===== config.mk =====
export PLATFORM = asap7
export DESIGN_NAME = ref_mem_ctrl_flat
export DESIGN_NICKNAME = d
export VERILOG_FILES = /design/src/rtl/ref_mem_ctrl_if.sv /design/src/rtl/ref_mem_ctrl.sv /design/src/flat_wrapper.sv
export SDC_FILE = /design/constraint.sdc
export NUM_CORES = 1
export LEC_CHECK = 0
export ABC_AREA = 0
export BUFFER_PORTS_ARGS = -buffer_cell BUFx4_ASAP7_75t_R
export CORE_AREA = 1 1 26.9 27.1
export CORNER = BC
export CTS_CLUSTER_SIZE = 30
export DETAILED_ROUTE_END_ITERATION = 16
export DIE_AREA = 0 0 27.9 28.1
export SYNTH_ARGS = -nofsm -noshare
export SYNTH_HDL_FRONTEND = slang
export SYNTH_SLANG_ARGS = --single-unit

===== constraint.sdc =====
# times in ps, capacitances in fF
create_clock -name clk -period 1890 [get_ports clk]
set_input_delay 378 -clock clk [delete_from_list [all_inputs] [get_ports clk]]
set_output_delay 378 -clock clk [all_outputs]
set_load 1 [all_outputs]

===== src/rtl/ref_mem_ctrl_if.sv =====
// Bus bundle between the reference-memory controller and its master (write stream, read commands, bank controls).
// With REF_MEM_CTRL_STALL_CNT_EN defined, the bundle also carries the issue-gate stall counter.
interface ref_mem_ctrl_if #(parameter int AW = 7);
  logic              fill_clr;
  logic              wr_valid;
  logic              wr_ready;
  logic [255:0]      wr_data;
  logic              rd_cmd_valid;
  logic              rd_cmd_ready;
  logic [AW-1:0]     rd_cmd_addr;
  logic [AW-1:0]     rd_cmd_len;
  logic              rd_cmd_mode;
  logic              rd_busy;
  logic              rd_done;
  logic              rd_err;
  logic [255:0]      ref_input;
  logic [31:0]       Bank_sel;
  logic [32*AW-1:0]  write_address_all;
  logic [AW-1:0]     rd_address;
  logic              rd8R_en;
  logic [3:0]        rdR_sel;
`ifdef REF_MEM_CTRL_STALL_CNT_EN
  logic [15:0]       stall_cnt;

  modport slave (
    input  fill_clr, wr_valid, wr_data, rd_cmd_valid, rd_cmd_addr, rd_cmd_len, rd_cmd_mode,
    output wr_ready, rd_cmd_ready, rd_busy, rd_done, rd_err, ref_input, Bank_sel,
           write_address_all, rd_address, rd8R_en, rdR_sel, stall_cnt
  );
  modport master (
    output fill_clr, wr_valid, wr_data, rd_cmd_valid, rd_cmd_addr, rd_cmd_len, rd_cmd_mode,
    input  wr_ready, rd_cmd_ready, rd_busy, rd_done, rd_err, ref_input, Bank_sel,
           write_address_all, rd_address, rd8R_en, rdR_sel, stall_cnt
  );
`else
  modport slave (
    input  fill_clr, wr_valid, wr_data, rd_cmd_valid, rd_cmd_addr, rd_cmd_len, rd_cmd_mode,
    output wr_ready, rd_cmd_ready, rd_busy, rd_done, rd_err, ref_input, Bank_sel,
           write_address_all, rd_address, rd8R_en, rdR_sel
  );
  modport master (
    output fill_clr, wr_valid, wr_data, rd_cmd_valid, rd_cmd_addr, rd_cmd_len, rd_cmd_mode,
    input  wr_ready, rd_cmd_ready, rd_busy, rd_done, rd_err, ref_input, Bank_sel,
           write_address_all, rd_address, rd8R_en, rdR_sel
  );
`endif
endinterface


===== src/rtl/ref_mem_ctrl.sv =====
// Reference search-window memory controller: row write scheduler, fill scoreboard and range read sequencer.
// Optional REF_MEM_CTRL_STALL_CNT_EN adds a saturating counter of issue-gate stall cycles.
module ref_mem_ctrl #(
  parameter int DEPTH = 96,
  parameter int AW    = 7
) (
  input  logic         clk,
  input  logic         rst,
  ref_mem_ctrl_if.slave bus
);
  localparam int            RCW  = $clog2(DEPTH*8+1);
  localparam logic [RCW-1:0] ROWS = RCW'(DEPTH*8);

  localparam logic [1:0] S_IDLE  = 2'd0;
  localparam logic [1:0] S_RUN8  = 2'd1;
  localparam logic [1:0] S_RUN1  = 2'd2;
  localparam logic [1:0] S_DRAIN = 2'd3;

  logic [RCW-1:0] r_row_cnt;
  logic [AW-1:0]  r_done_addr;
  logic [255:0]   r_ref_input;
  logic [31:0]    r_bank_sel;
  logic [AW-1:0]  r_wr_addr;

  logic [1:0]     r_state;
  logic [AW-1:0]  r_cur;
  logic [AW-1:0]  r_rem;
  logic [AW-1:0]  r_rd_addr;
  logic [2:0]     r_sub;
  logic [1:0]     r_drain_cnt;
  logic           r_drain_long;
  logic           r_clip;
  logic [3:0]     r_rdR_sel;

  logic           w_wr_ready, w_wr_acc;
  logic           w_cmd_ready, w_cmd_acc;
  logic           w_gate_ok, w_issue, w_stall, w_done;
  logic [AW-1:0]  w_avail, w_len_c;
  logic           w_clip;

  assign w_wr_ready  = ~rst & (r_row_cnt < ROWS) & ~bus.fill_clr;
  assign w_wr_acc    = bus.wr_valid & w_wr_ready;
  assign w_cmd_ready = ~rst & (r_state == S_IDLE) & ~bus.fill_clr;
  assign w_cmd_acc   = bus.rd_cmd_valid & w_cmd_ready;
  assign w_gate_ok   = r_cur < r_done_addr;

  assign w_avail = (bus.rd_cmd_addr < AW'(DEPTH)) ? AW'(DEPTH) - bus.rd_cmd_addr : '0;
  assign w_clip  = bus.rd_cmd_len > w_avail;
  assign w_len_c = w_clip ? w_avail : bus.rd_cmd_len;

  // Row-by-row replay only gates on the first of the eight cycles per address
  always_comb begin
    w_issue = 1'b0;
    w_stall = 1'b0;
    case (r_state)
      S_RUN8: begin
        w_issue = w_gate_ok;
        w_stall = ~w_gate_ok;
      end
      S_RUN1: begin
        if (r_sub == 3'd0) begin
          w_issue = w_gate_ok;
          w_stall = ~w_gate_ok;
        end else begin
          w_issue = 1'b1;
        end
      end
      default: ;
    endcase
  end

  // Single-row replay goes through the extra row-select stage, so its drain is one cycle longer
  assign w_done = (r_state == S_DRAIN) && (r_drain_cnt == (r_drain_long ? 2'd2 : 2'd1));

  always_ff @(posedge clk or posedge rst) begin
    if (rst) begin
      r_row_cnt   <= '0;
      r_done_addr <= '0;
      r_ref_input <= '0;
      r_bank_sel  <= '0;
      r_wr_addr   <= '0;
    end else if (bus.fill_clr) begin
      r_row_cnt   <= '0;
      r_done_addr <= '0;
      r_bank_sel  <= '0;
    end else begin
      if (w_wr_acc) begin
        r_ref_input <= bus.wr_data;
        r_bank_sel  <= 32'hF << {r_row_cnt[2:0], 2'b00};
        r_wr_addr   <= AW'(r_row_cnt >> 3);
        r_row_cnt   <= r_row_cnt + 1'b1;
      end else begin
        r_bank_sel  <= '0;
      end
      // Top bank group written this cycle completes an address at the end of it
      if (|r_bank_sel[31:28])
        r_done_addr <= r_done_addr + 1'b1;
    end
  end

  always_ff @(posedge clk or posedge rst) begin
    if (rst) begin
      r_state      <= S_IDLE;
      r_cur        <= '0;
      r_rem        <= '0;
      r_rd_addr    <= '0;
      r_sub        <= '0;
      r_drain_cnt  <= '0;
      r_drain_long <= 1'b0;
      r_clip       <= 1'b0;
      r_rdR_sel    <= '0;
    end else if (bus.fill_clr) begin
      r_state     <= S_IDLE;
      r_sub       <= '0;
      r_drain_cnt <= '0;
      r_rdR_sel   <= '0;
    end else begin
      r_rdR_sel <= (r_state == S_RUN1 && w_issue) ? {1'b0, r_sub} + 4'd1 : 4'd0;
      if (w_issue)
        r_rd_addr <= r_cur;
      case (r_state)
        S_IDLE: if (w_cmd_acc) begin
          r_cur        <= bus.rd_cmd_addr;
          r_rem        <= w_len_c;
          r_clip       <= w_clip;
          r_drain_long <= bus.rd_cmd_mode & (w_len_c != '0);
          r_sub        <= '0;
          r_drain_cnt  <= '0;
          if (w_len_c == '0)        r_state <= S_DRAIN;
          else if (bus.rd_cmd_mode) r_state <= S_RUN1;
          else                      r_state <= S_RUN8;
        end
        S_RUN8: if (w_issue) begin
          r_cur <= r_cur + 1'b1;
          r_rem <= r_rem - 1'b1;
          if (r_rem == AW'(1)) r_state <= S_DRAIN;
        end
        S_RUN1: if (w_issue) begin
          r_sub <= r_sub + 1'b1;
          if (r_sub == 3'd7) begin
            r_cur <= r_cur + 1'b1;
            r_rem <= r_rem - 1'b1;
            if (r_rem == AW'(1)) r_state <= S_DRAIN;
          end
        end
        default: begin
          r_drain_cnt <= r_drain_cnt + 1'b1;
          if (w_done) begin
            r_state     <= S_IDLE;
            r_drain_cnt <= '0;
          end
        end
      endcase
    end
  end

`ifdef REF_MEM_CTRL_STALL_CNT_EN
  logic [15:0] r_stall_cnt;
  always_ff @(posedge clk or posedge rst) begin
    if (rst)                                  r_stall_cnt <= '0;
    else if (bus.fill_clr || w_cmd_acc)       r_stall_cnt <= '0;
    else if (w_stall && r_stall_cnt != 16'hFFFF) r_stall_cnt <= r_stall_cnt + 1'b1;
  end
  assign bus.stall_cnt = r_stall_cnt;
`else
  logic w_stall_unused;
  assign w_stall_unused = w_stall;
`endif

  assign bus.wr_ready          = w_wr_ready;
  assign bus.rd_cmd_ready      = w_cmd_ready;
  assign bus.rd_busy           = (r_state != S_IDLE);
  assign bus.rd_done           = w_done;
  assign bus.rd_err            = w_done & r_clip;
  assign bus.ref_input         = r_ref_input;
  assign bus.Bank_sel          = r_bank_sel;
  assign bus.write_address_all = {32{r_wr_addr}};
  assign bus.rd_address        = w_issue ? r_cur : r_rd_addr;
  assign bus.rd8R_en           = w_issue;
  assign bus.rdR_sel           = r_rdR_sel;
endmodule


===== src/flat_wrapper.sv =====
// flat-port wrapper written by rule: the top's interface ports become plain ports
module ref_mem_ctrl_flat 
#(
  parameter int DEPTH = 96,
  parameter int AW    = 7
)
  (clk, rst, bus_fill_clr, bus_wr_valid, bus_wr_data, bus_rd_cmd_valid, bus_rd_cmd_addr, bus_rd_cmd_len, bus_rd_cmd_mode, bus_wr_ready, bus_rd_cmd_ready, bus_rd_busy, bus_rd_done, bus_rd_err, bus_ref_input, bus_Bank_sel, bus_write_address_all, bus_rd_address, bus_rd8R_en, bus_rdR_sel);
  ref_mem_ctrl_if #(.AW(AW)) bus_i ();
  input  logic clk;
  input  logic rst;
  input wire logic [$bits(bus_i.fill_clr)-1:0] bus_fill_clr;
  input wire logic [$bits(bus_i.wr_valid)-1:0] bus_wr_valid;
  input wire logic [$bits(bus_i.wr_data)-1:0] bus_wr_data;
  input wire logic [$bits(bus_i.rd_cmd_valid)-1:0] bus_rd_cmd_valid;
  input wire logic [$bits(bus_i.rd_cmd_addr)-1:0] bus_rd_cmd_addr;
  input wire logic [$bits(bus_i.rd_cmd_len)-1:0] bus_rd_cmd_len;
  input wire logic [$bits(bus_i.rd_cmd_mode)-1:0] bus_rd_cmd_mode;
  output wire logic [$bits(bus_i.wr_ready)-1:0] bus_wr_ready;
  output wire logic [$bits(bus_i.rd_cmd_ready)-1:0] bus_rd_cmd_ready;
  output wire logic [$bits(bus_i.rd_busy)-1:0] bus_rd_busy;
  output wire logic [$bits(bus_i.rd_done)-1:0] bus_rd_done;
  output wire logic [$bits(bus_i.rd_err)-1:0] bus_rd_err;
  output wire logic [$bits(bus_i.ref_input)-1:0] bus_ref_input;
  output wire logic [$bits(bus_i.Bank_sel)-1:0] bus_Bank_sel;
  output wire logic [$bits(bus_i.write_address_all)-1:0] bus_write_address_all;
  output wire logic [$bits(bus_i.rd_address)-1:0] bus_rd_address;
  output wire logic [$bits(bus_i.rd8R_en)-1:0] bus_rd8R_en;
  output wire logic [$bits(bus_i.rdR_sel)-1:0] bus_rdR_sel;
  assign bus_i.fill_clr = bus_fill_clr;
  assign bus_i.wr_valid = bus_wr_valid;
  assign bus_i.wr_data = bus_wr_data;
  assign bus_i.rd_cmd_valid = bus_rd_cmd_valid;
  assign bus_i.rd_cmd_addr = bus_rd_cmd_addr;
  assign bus_i.rd_cmd_len = bus_rd_cmd_len;
  assign bus_i.rd_cmd_mode = bus_rd_cmd_mode;
  assign bus_wr_ready = bus_i.wr_ready;
  assign bus_rd_cmd_ready = bus_i.rd_cmd_ready;
  assign bus_rd_busy = bus_i.rd_busy;
  assign bus_rd_done = bus_i.rd_done;
  assign bus_rd_err = bus_i.rd_err;
  assign bus_ref_input = bus_i.ref_input;
  assign bus_Bank_sel = bus_i.Bank_sel;
  assign bus_write_address_all = bus_i.write_address_all;
  assign bus_rd_address = bus_i.rd_address;
  assign bus_rd8R_en = bus_i.rd8R_en;
  assign bus_rdR_sel = bus_i.rdR_sel;
  ref_mem_ctrl #(.DEPTH(DEPTH), .AW(AW)) u_core (.clk(clk), .rst(rst), .bus(bus_i));
endmodule

==> impl_metrics.json, run 1 <==
{
  "status": "complete, no violations",
  "wl_per_cell_um": 2.49,
  "timing_worst_slew_pin_value_ps": 277,
  "slew_viol_final": 0,
  "dieHeight_um": 28.1,
  "finalPower_mw": 0.863,
  "syn_area_um2": 241,
  "yosysSeqAreaShare": 0.507,
  "synth_compound_area_frac": 0.167,
  "htree_levels": 1,
  "grt_pass1_wl_um": 10300,
  "peakVddDrop_mv": 0.835,
  "grt_max_degree": 114,
  "cts.sink_count": 322,
  "cpLargestDelayFamily": "buffers and inverters",
  "synthAdderAreaFrac": 0.000545,
  "drtIter0Drc": 411,
  "ys_ff_latch": 322,
  "cpMaxStageDelayCell": "OA21x2",
  "coreArea_um2": 670,
  "worstPathRequired_ps": 1512,
  "clkPwrFrac": 0.218,
  "portBuffers": 804,
  "yosysWarnings": 1,
  "cts_tree": "done",
  "finalCriticalPeriod_ps": 854,
  "cts_buffer_depth": 3,
  "drt_pass1_iterations": 4,
  "ant_nets": 0,
  "n_fill_cell": 3533,
  "grt-ovfl-total": 0,
  "post_cts_resized": 0,
  "setup_violations": 0,
  "power_density_nw_per_um2": 2630,
  "switching_power_mw": 0.259,
  "hold_slack_ps": 41.8,
  "dp_hpwl_um": 5520,
  "swShare": 0.301,
  "wirelength_m2_um": 2380,
  "synthSimpleGateAreaFrac": 0.154,
  "m3_wirelength_um": 3200,
  "combPwrFrac": 0.420,
  "clock_skew_ps": 6.51,
  "cts_setup_buffers": 0,
  "synthXorXnorAreaFrac": 0.0100,
  "num_vias": 18142,
  "numCtsBuffers": 18,
  "viasPerCell": 6.33,
  "worst_setup_path_end_kind": "output pin",
  "wl_m4_um": 995,
  "ctsHoldBuffers": 0,
  "fp-row-count": 96,
  "p_leak_nw": 188,
  "grt_pass1_vias": 16663,
  "diodes": 0,
  "pwr-share-seq": 0.363,
  "crit_chain": "BUFx4 > NOR2x1 > OA21x2 > BUFx4",
  "synthCells": 1786,
  "fmax_mhz": 1170,
  "synth_comb_area_leader": "compound AO/OA/AOI/OAI gates",
  "slew_headroom": 0.135,
  "die_area_um2": 784,
  "crit_fanout": 16,
  "period_share": 0.452,
  "grt_use_total": 0.105,
  "maxCapViolCount": 0,
  "die_w_um": 27.9,
  "final-hold-violation-count": 0,
  "gp_congestion": 0.605,
  "clk_pin_slew_ps": 15,
  "path_buf_inv": 2,
  "drc": 0,
  "ys_types": 44,
  "cpPeakStageDelay_ps": 26,
  "drive_above_1_share": 0.555,
  "avgSynthCellArea_um2": 0.135,
  "hp-class": "reg2reg",
  "internal_power_mw": 0.604,
  "start_util": 0.359,
  "rsz0062_at_grt": "no",
  "finalSetupTns_ps": 0,
  "worst_ep_arrival_time_ps": 476,
  "clk_latency_ps": 67,
  "num-nets-final": 2891,
  "critPathLaunchType": "input port",
  "clockRootBuffer": "BUFx8",
  "final_util": 0.489,
  "cpMostUsedCell": "BUFx4",
  "wirelength_um": 7130,
  "syn2layout_area_growth_pct": 36.2,
  "io_pins": 805,
  "critical_path_class": "in2out"
}
[flip-flops by register name (all words and copies together) (netlist names)]
signal,flops
u_core.r_clip,1
u_core.bus.Bank_sel,8
u_core.bus.rdR_sel,4
u_core.r_cur,7
u_core.r_state,2
u_core.r_done_addr,7
u_core.r_rem,7
u_core.r_drain_cnt,2
u_core.r_sub,3
u_core.bus.ref_input,256
u_core.r_wr_addr,7
u_core.r_row_cnt,10
u_core.r_rd_addr,7
u_core.r_drain_long,1
[routing by layer]
metal | GRT usage | part of all wire | vias to the layer above
M7 | 0 | 0 | -
M2 | 0.215 | 0.33 | 9684
M5 | 0.0406 | 0.076 | 8
M4 | 0.0580 | 0.14 | 523
M3 | 0.206 | 0.45 | 1336
M1 | - | - | 6585
M6 | 0.00152 | 0.0015 | 6
[cell families (layout without fill, tap and decap cells)]
kind of cell,after synthesis,in the layout
buf+inv,649,1166
compound gates,382,382
other cells,1,322
simple gates,416,416
flops,322,322
fa+ha+maj,1,1
xor+xnor,15,15
[Yosys cell counts, drive strengths merged]
cell type	count	area [um2]
XNOR2	7	1.14
OA222	1	0.175
OR5	2	0.233
XOR2	8	1.28
NAND2	32	2.80
OR2	263	23.0
NOR2	17	1.49
OA211	7	0.816
AND5	1	0.117
OA21	289	29.5
INV	322	14.1
AO32	5	0.583
MAJ	1	0.131
NOR3	2	0.321
OA22	1	0.146
AO21	37	3.24
AO22	13	1.71
AND4	8	0.831
AND2	27	2.42
OR3	24	2.10
OR4	8	0.831
OA31	3	0.656
AOI21	7	0.816
AO222	2	0.350
DFFASRHQN	322	122
TIEHI	1	0.0437
NAND3	2	0.321
OAI21	9	1.05
OAI22	5	0.729
AND3	30	2.62
AOI221	1	0.204
AO221	1	0.160
AOI211	1	0.175
BUF	327	24.7
[stage by stage]
step	cell area [um2]	setup WS, ps	instances
after floorplan	255	896	2107
after global placement	320	1036	2833
after detailed placement	320	1036	2833
after CTS	327	1036	2862
after global routing	328	1030	2865
final	328	1036	2865
[power groups by stage]
stage | clock network, mW | registers [mW] | logic (mW)
2_1_floorplan | 0 | 0.320 | 0.217
3_3_place_gp | 0 | 0.318 | 0.361
3_5_place_dp | 0 | 0.318 | 0.363
4_1_cts | 0.191 | 0.313 | 0.364
5_1_grt | 0.198 | 0.315 | 0.379
6_report | 0.188 | 0.313 | 0.362
[area by class of cell]
cell class | instances | area, um2 | area share
clock inverter | 4 | 0.335 | 0.00102
tap | 241 | 7.03 | 0.0214
clock buffer | 25 | 6.52 | 0.0199
tie | 322 | 14.1 | 0.0429
timing repair buffer | 815 | 83.9 | 0.256
multi-input combinational | 814 | 80.1 | 0.244
sequential | 322 | 122 | 0.372
inverter | 322 | 14.1 | 0.0430
[path summary, 6_finish.rpt]
check | depth (start not counted) | end | slack [ps] | startpoint
worst min register to register | 1 | u_core.r_rem[3] | 42 | u_core.r_rem[3]
worst min-delay path | 1 | u_core.r_rem[3] | 42 | u_core.r_rem[3]
worst max register to register | 6 | u_core.bus.ref_input[61] | 1414 | u_core.r_row_cnt[8]
min in group asynchronous | 2 | u_core.bus.ref_input[227] | 334 | rst
max in group asynchronous | 5 | u_core.bus.ref_input[126] | 1319 | rst
worst max-delay path | 4 | bus_wr_ready | 1036 | bus_fill_clr
[cells in the final DEF, fill, tap and decap left out, drive strengths merged]
master       n
OA22         1
XNOR2        7
OR5          2
AO21        37
AOI211       1
INV        326
OA222        1
AND5         1
OAI22        5
OR4          8
DFFASRHQN  322
OA211        7
AND2        27
NOR2        17
OA21       289
OA31         3
AO222        2
AO22        13
TIEHI      322
NOR3         2
OR3         24
XOR2         8
MAJ          1
AND4         8
AO32         5
NAND3        2
AOI221       1
NAND2       32
OAI21        9
AND3        30
AO221        1
OR2        263
AOI21        7
BUF        840
Power figures use the tool's default switching activity.
==> run 2, diff against run 1 <==
- ABC_AREA: 0 -> 1
- CORE_AREA: 1 1 26.9 27.1 -> 1 1 26.2 26.4
- DIE_AREA: 0 0 27.9 28.1 -> 0 0 27.2 27.4
- PLACE_DENSITY: not set -> 0.66
- clock period: 1890 -> 815 ps (I/O delays scaled with it)
==> run 2 against run 1 <==
  * Via count increased by 6.3%
  * Largest cell class unchanged
  * Register-to-register slack lost 950 ps
  * Largest power group is now sequential cells
  * Critical endpoint unchanged
  * Critical path depth grew 2
==> impl_metrics.json, run 2 <==
{
  "status": "complete, no violations",
  "yosysMostFrequentCell": "INVx1",
  "period_share": 0.675,
  "largest_reg_flops": 256,
  "power_density_nw_per_um2": 5210,
  "ys_types": 35,
  "cpPeakStageDelay_ps": 63,
  "num_vias": 19293,
  "syn2layout_area_growth_pct": 36.4,
  "critPathLaunchType": "input port",
  "drt_pass1_iterations": 4,
  "die_w_um": 27.2,
  "portBuffers": 804,
  "avgSynthCellArea_um2": 0.130,
  "hold_slack_ps": 46.6,
  "internal_power_mw": 1.17,
  "synthCells": 1860,
  "post_cts_resized": 0,
  "grt_pass1_wl_um": 10600,
  "crit_fanout": 118,
  "finalPower_mw": 1.72,
  "r2r-end": "u_core.r_row_cnt[5]",
  "critical_path_class": "in2out",
  "combPwrFrac": 0.361,
  "final-hold-violation-count": 0,
  "cpLargestDelayFamily": "buffers and inverters",
  "worstPathRequired_ps": 652,
  "grt-ovfl-total": 0,
  "stdcell_area_um2": 330,
  "yosysTopAreaCellShare": 0.505,
  "min-delay-start": "u_core.r_rem[5]",
  "setup_violations": 0,
  "slew_viol_final": 0,
  "synth_commonest_cells": "INVx1 (350), BUFx2 (338), DFFASRHQNx1 (322), AO21x1 (317), AND3x1 (290)",
  "post-place-ws_ps": 262,
  "clockRootBuffer": "BUFx8",
  "cpMaxStageDelayCell": "INVx1",
  "finalCriticalPeriod_ps": 550,
  "clk_latency_ps": 70,
  "slew_headroom": 0.319,
  "fmax_mhz": 1820,
  "die_area_um2": 745,
  "hold_end": "u_core.r_rem[5]",
  "wirelength_um": 7320,
  "fp-row-count": 93,
  "gp_congestion": 0.594,
  "cts_setup_buffers": 0,
  "cts.sink_count": 322,
  "ctsHoldBuffers": 0,
  "yosysWarnings": 1,
  "dp_hpwl_um": 5570,
  "worst_ep_arrival_time_ps": 387,
  "dieHeight_um": 27.4,
  "clk_pin_slew_ps": 13,
  "numCtsBuffers": 19,
  "fin_ws_ps": 265,
  "clkPwrFrac": 0.270,
  "timing_worst_slew_pin_value_ps": 218,
  "syn_area_um2": 242,
  "start_util": 0.383,
  "reg2regPathDepth": 9,
  "crit_chain": "BUFx4 > INVx1 > NAND2x1 > AOI21x1 > BUFx6f > BUFx4",
  "ant_nets": 0,
  "rsz0062_at_grt": "no",
  "wl_per_cell_um": 2.50,
  "pwr-share-seq": 0.370,
  "r2r-start": "u_core.r_row_cnt[8]",
  "synthTopCellsByArea": "DFFASRHQNx1 (50%), AO21x1 (11%), AND3x1 (10%)",
  "viasPerCell": 6.60,
  "swShare": 0.322,
  "p_leak_nw": 175,
  "drive_above_1_share": 0.346,
  "ys_async_sr_fraction": 1.00,
  "htree_levels": 1,
  "hp-class": "reg2reg",
  "place_area_um2": 321,
  "grt_max_degree": 151,
  "cts_buffer_depth": 3,
  "coreArea_um2": 632,
  "ys_ff_latch": 322,
  "finalSetupTns_ps": 0,
  "peakVddDrop_mv": 1.71,
  "grt_pass1_vias": 17306,
  "hold_path_depth": 1,
  "grt_use_total": 0.113,
  "r2r_slack_ps": 462,
  "layout_common_cells": "BUFx4 (804), INVx1 (348), DFFASRHQNx1 (322), TIEHIx1 (322), AO21x1 (317)",
  "synth_top_flop_cell": "DFFASRHQNx1",
  "diodes": 0,
  "maxCapViolCount": 0,
  "drc": 0,
  "switching_power_mw": 0.553,
  "cpMostUsedCell": "BUFx4",
  "path_buf_inv": 4,
  "worst_setup_path_end_kind": "output pin",
  "final_common_cell": "BUFx4",
  "clock_skew_ps": 8.27,
  "yosysSeqAreaShare": 0.505,
  "synth_top_area_cell": "DFFASRHQNx1",
  "num-nets-final": 2955,
  "drtIter0Drc": 468,
  "cts_tree": "done",
  "io_pins": 805
}
## run 2: cell count changes in the layout (fill, tap and decap cells not counted), moves of 7 or more
cell     before  now
AND3x1       30  290
AO21x1       37  317
AO22x1       13    5
AOI21x1       7   18
INVx1       321  348
NAND2x1      31   41
NOR2x1       17   50
OA21x2      289   15
OAI21x1       9   19
OR2x2       262    1
OR3x1        24    3
OR4x1         7    0
XOR2x2        8   15
## run 2: logic make-up (layout without fill, tap and decap cells)
logic type                 Yosys count  in the layout  share of synthesized area
xor gates and xnor gates            19             19                     0.0127
buffers and inverters              693           1203                      0.168
other                                1            322                   0.000181
adders and majority gates            1              1                   0.000542
and+or+nand+nor                    439            439                      0.166
AOI/OAI and AO/OA                  385            385                      0.148
DFF                                322            322                      0.505
## run 2: layer usage
metal  wire, um  GRT usage
M3         3280      0.213
M6            1          0
M5          430     0.0363
M7            0          0
M2         2380      0.237
M4         1230     0.0722
## run 2: power groups by stage
stage | clock network, mW | registers, mW | logic (mW)
after floorplan | 0 | 0.646 | 0.377
after global placement | 0 | 0.645 | 0.614
after detailed placement | 0 | 0.647 | 0.618
after CTS | 0.470 | 0.636 | 0.621
after global routing | 0.487 | 0.640 | 0.648
final | 0.464 | 0.636 | 0.620
## run 2: stage by stage
stage,util,instances
2_1_floorplan,-,2181
3_3_place_gp,0.508,2888
3_5_place_dp,0.508,2888
4_1_cts,0.521,2921
5_1_grt,0.522,2924
6_report,0.522,2924
## run 2: cell type report
type	instances	area, um2
inverter	352	15.6
tap	233	6.79
clock buffer	27	6.98
timing repair buffer	818	84.4
multi-input combinational	844	79.2
fill	3256	302
sequential	322	122
clock inverter	6	0.846
tie	322	14.1
## run 2: how the worst max path moves through the flow
stage                     depth (start not counted)           end    startpoint  slack, ps
after floorplan                                   5  bus_wr_ready           rst         18
after global routing                              6  bus_wr_ready  bus_fill_clr        255
final                                             6  bus_wr_ready  bus_fill_clr        265
after CTS                                         6  bus_wr_ready  bus_fill_clr        260
after global placement                            6  bus_wr_ready  bus_fill_clr        264
after detailed placement                          6  bus_wr_ready  bus_fill_clr        262
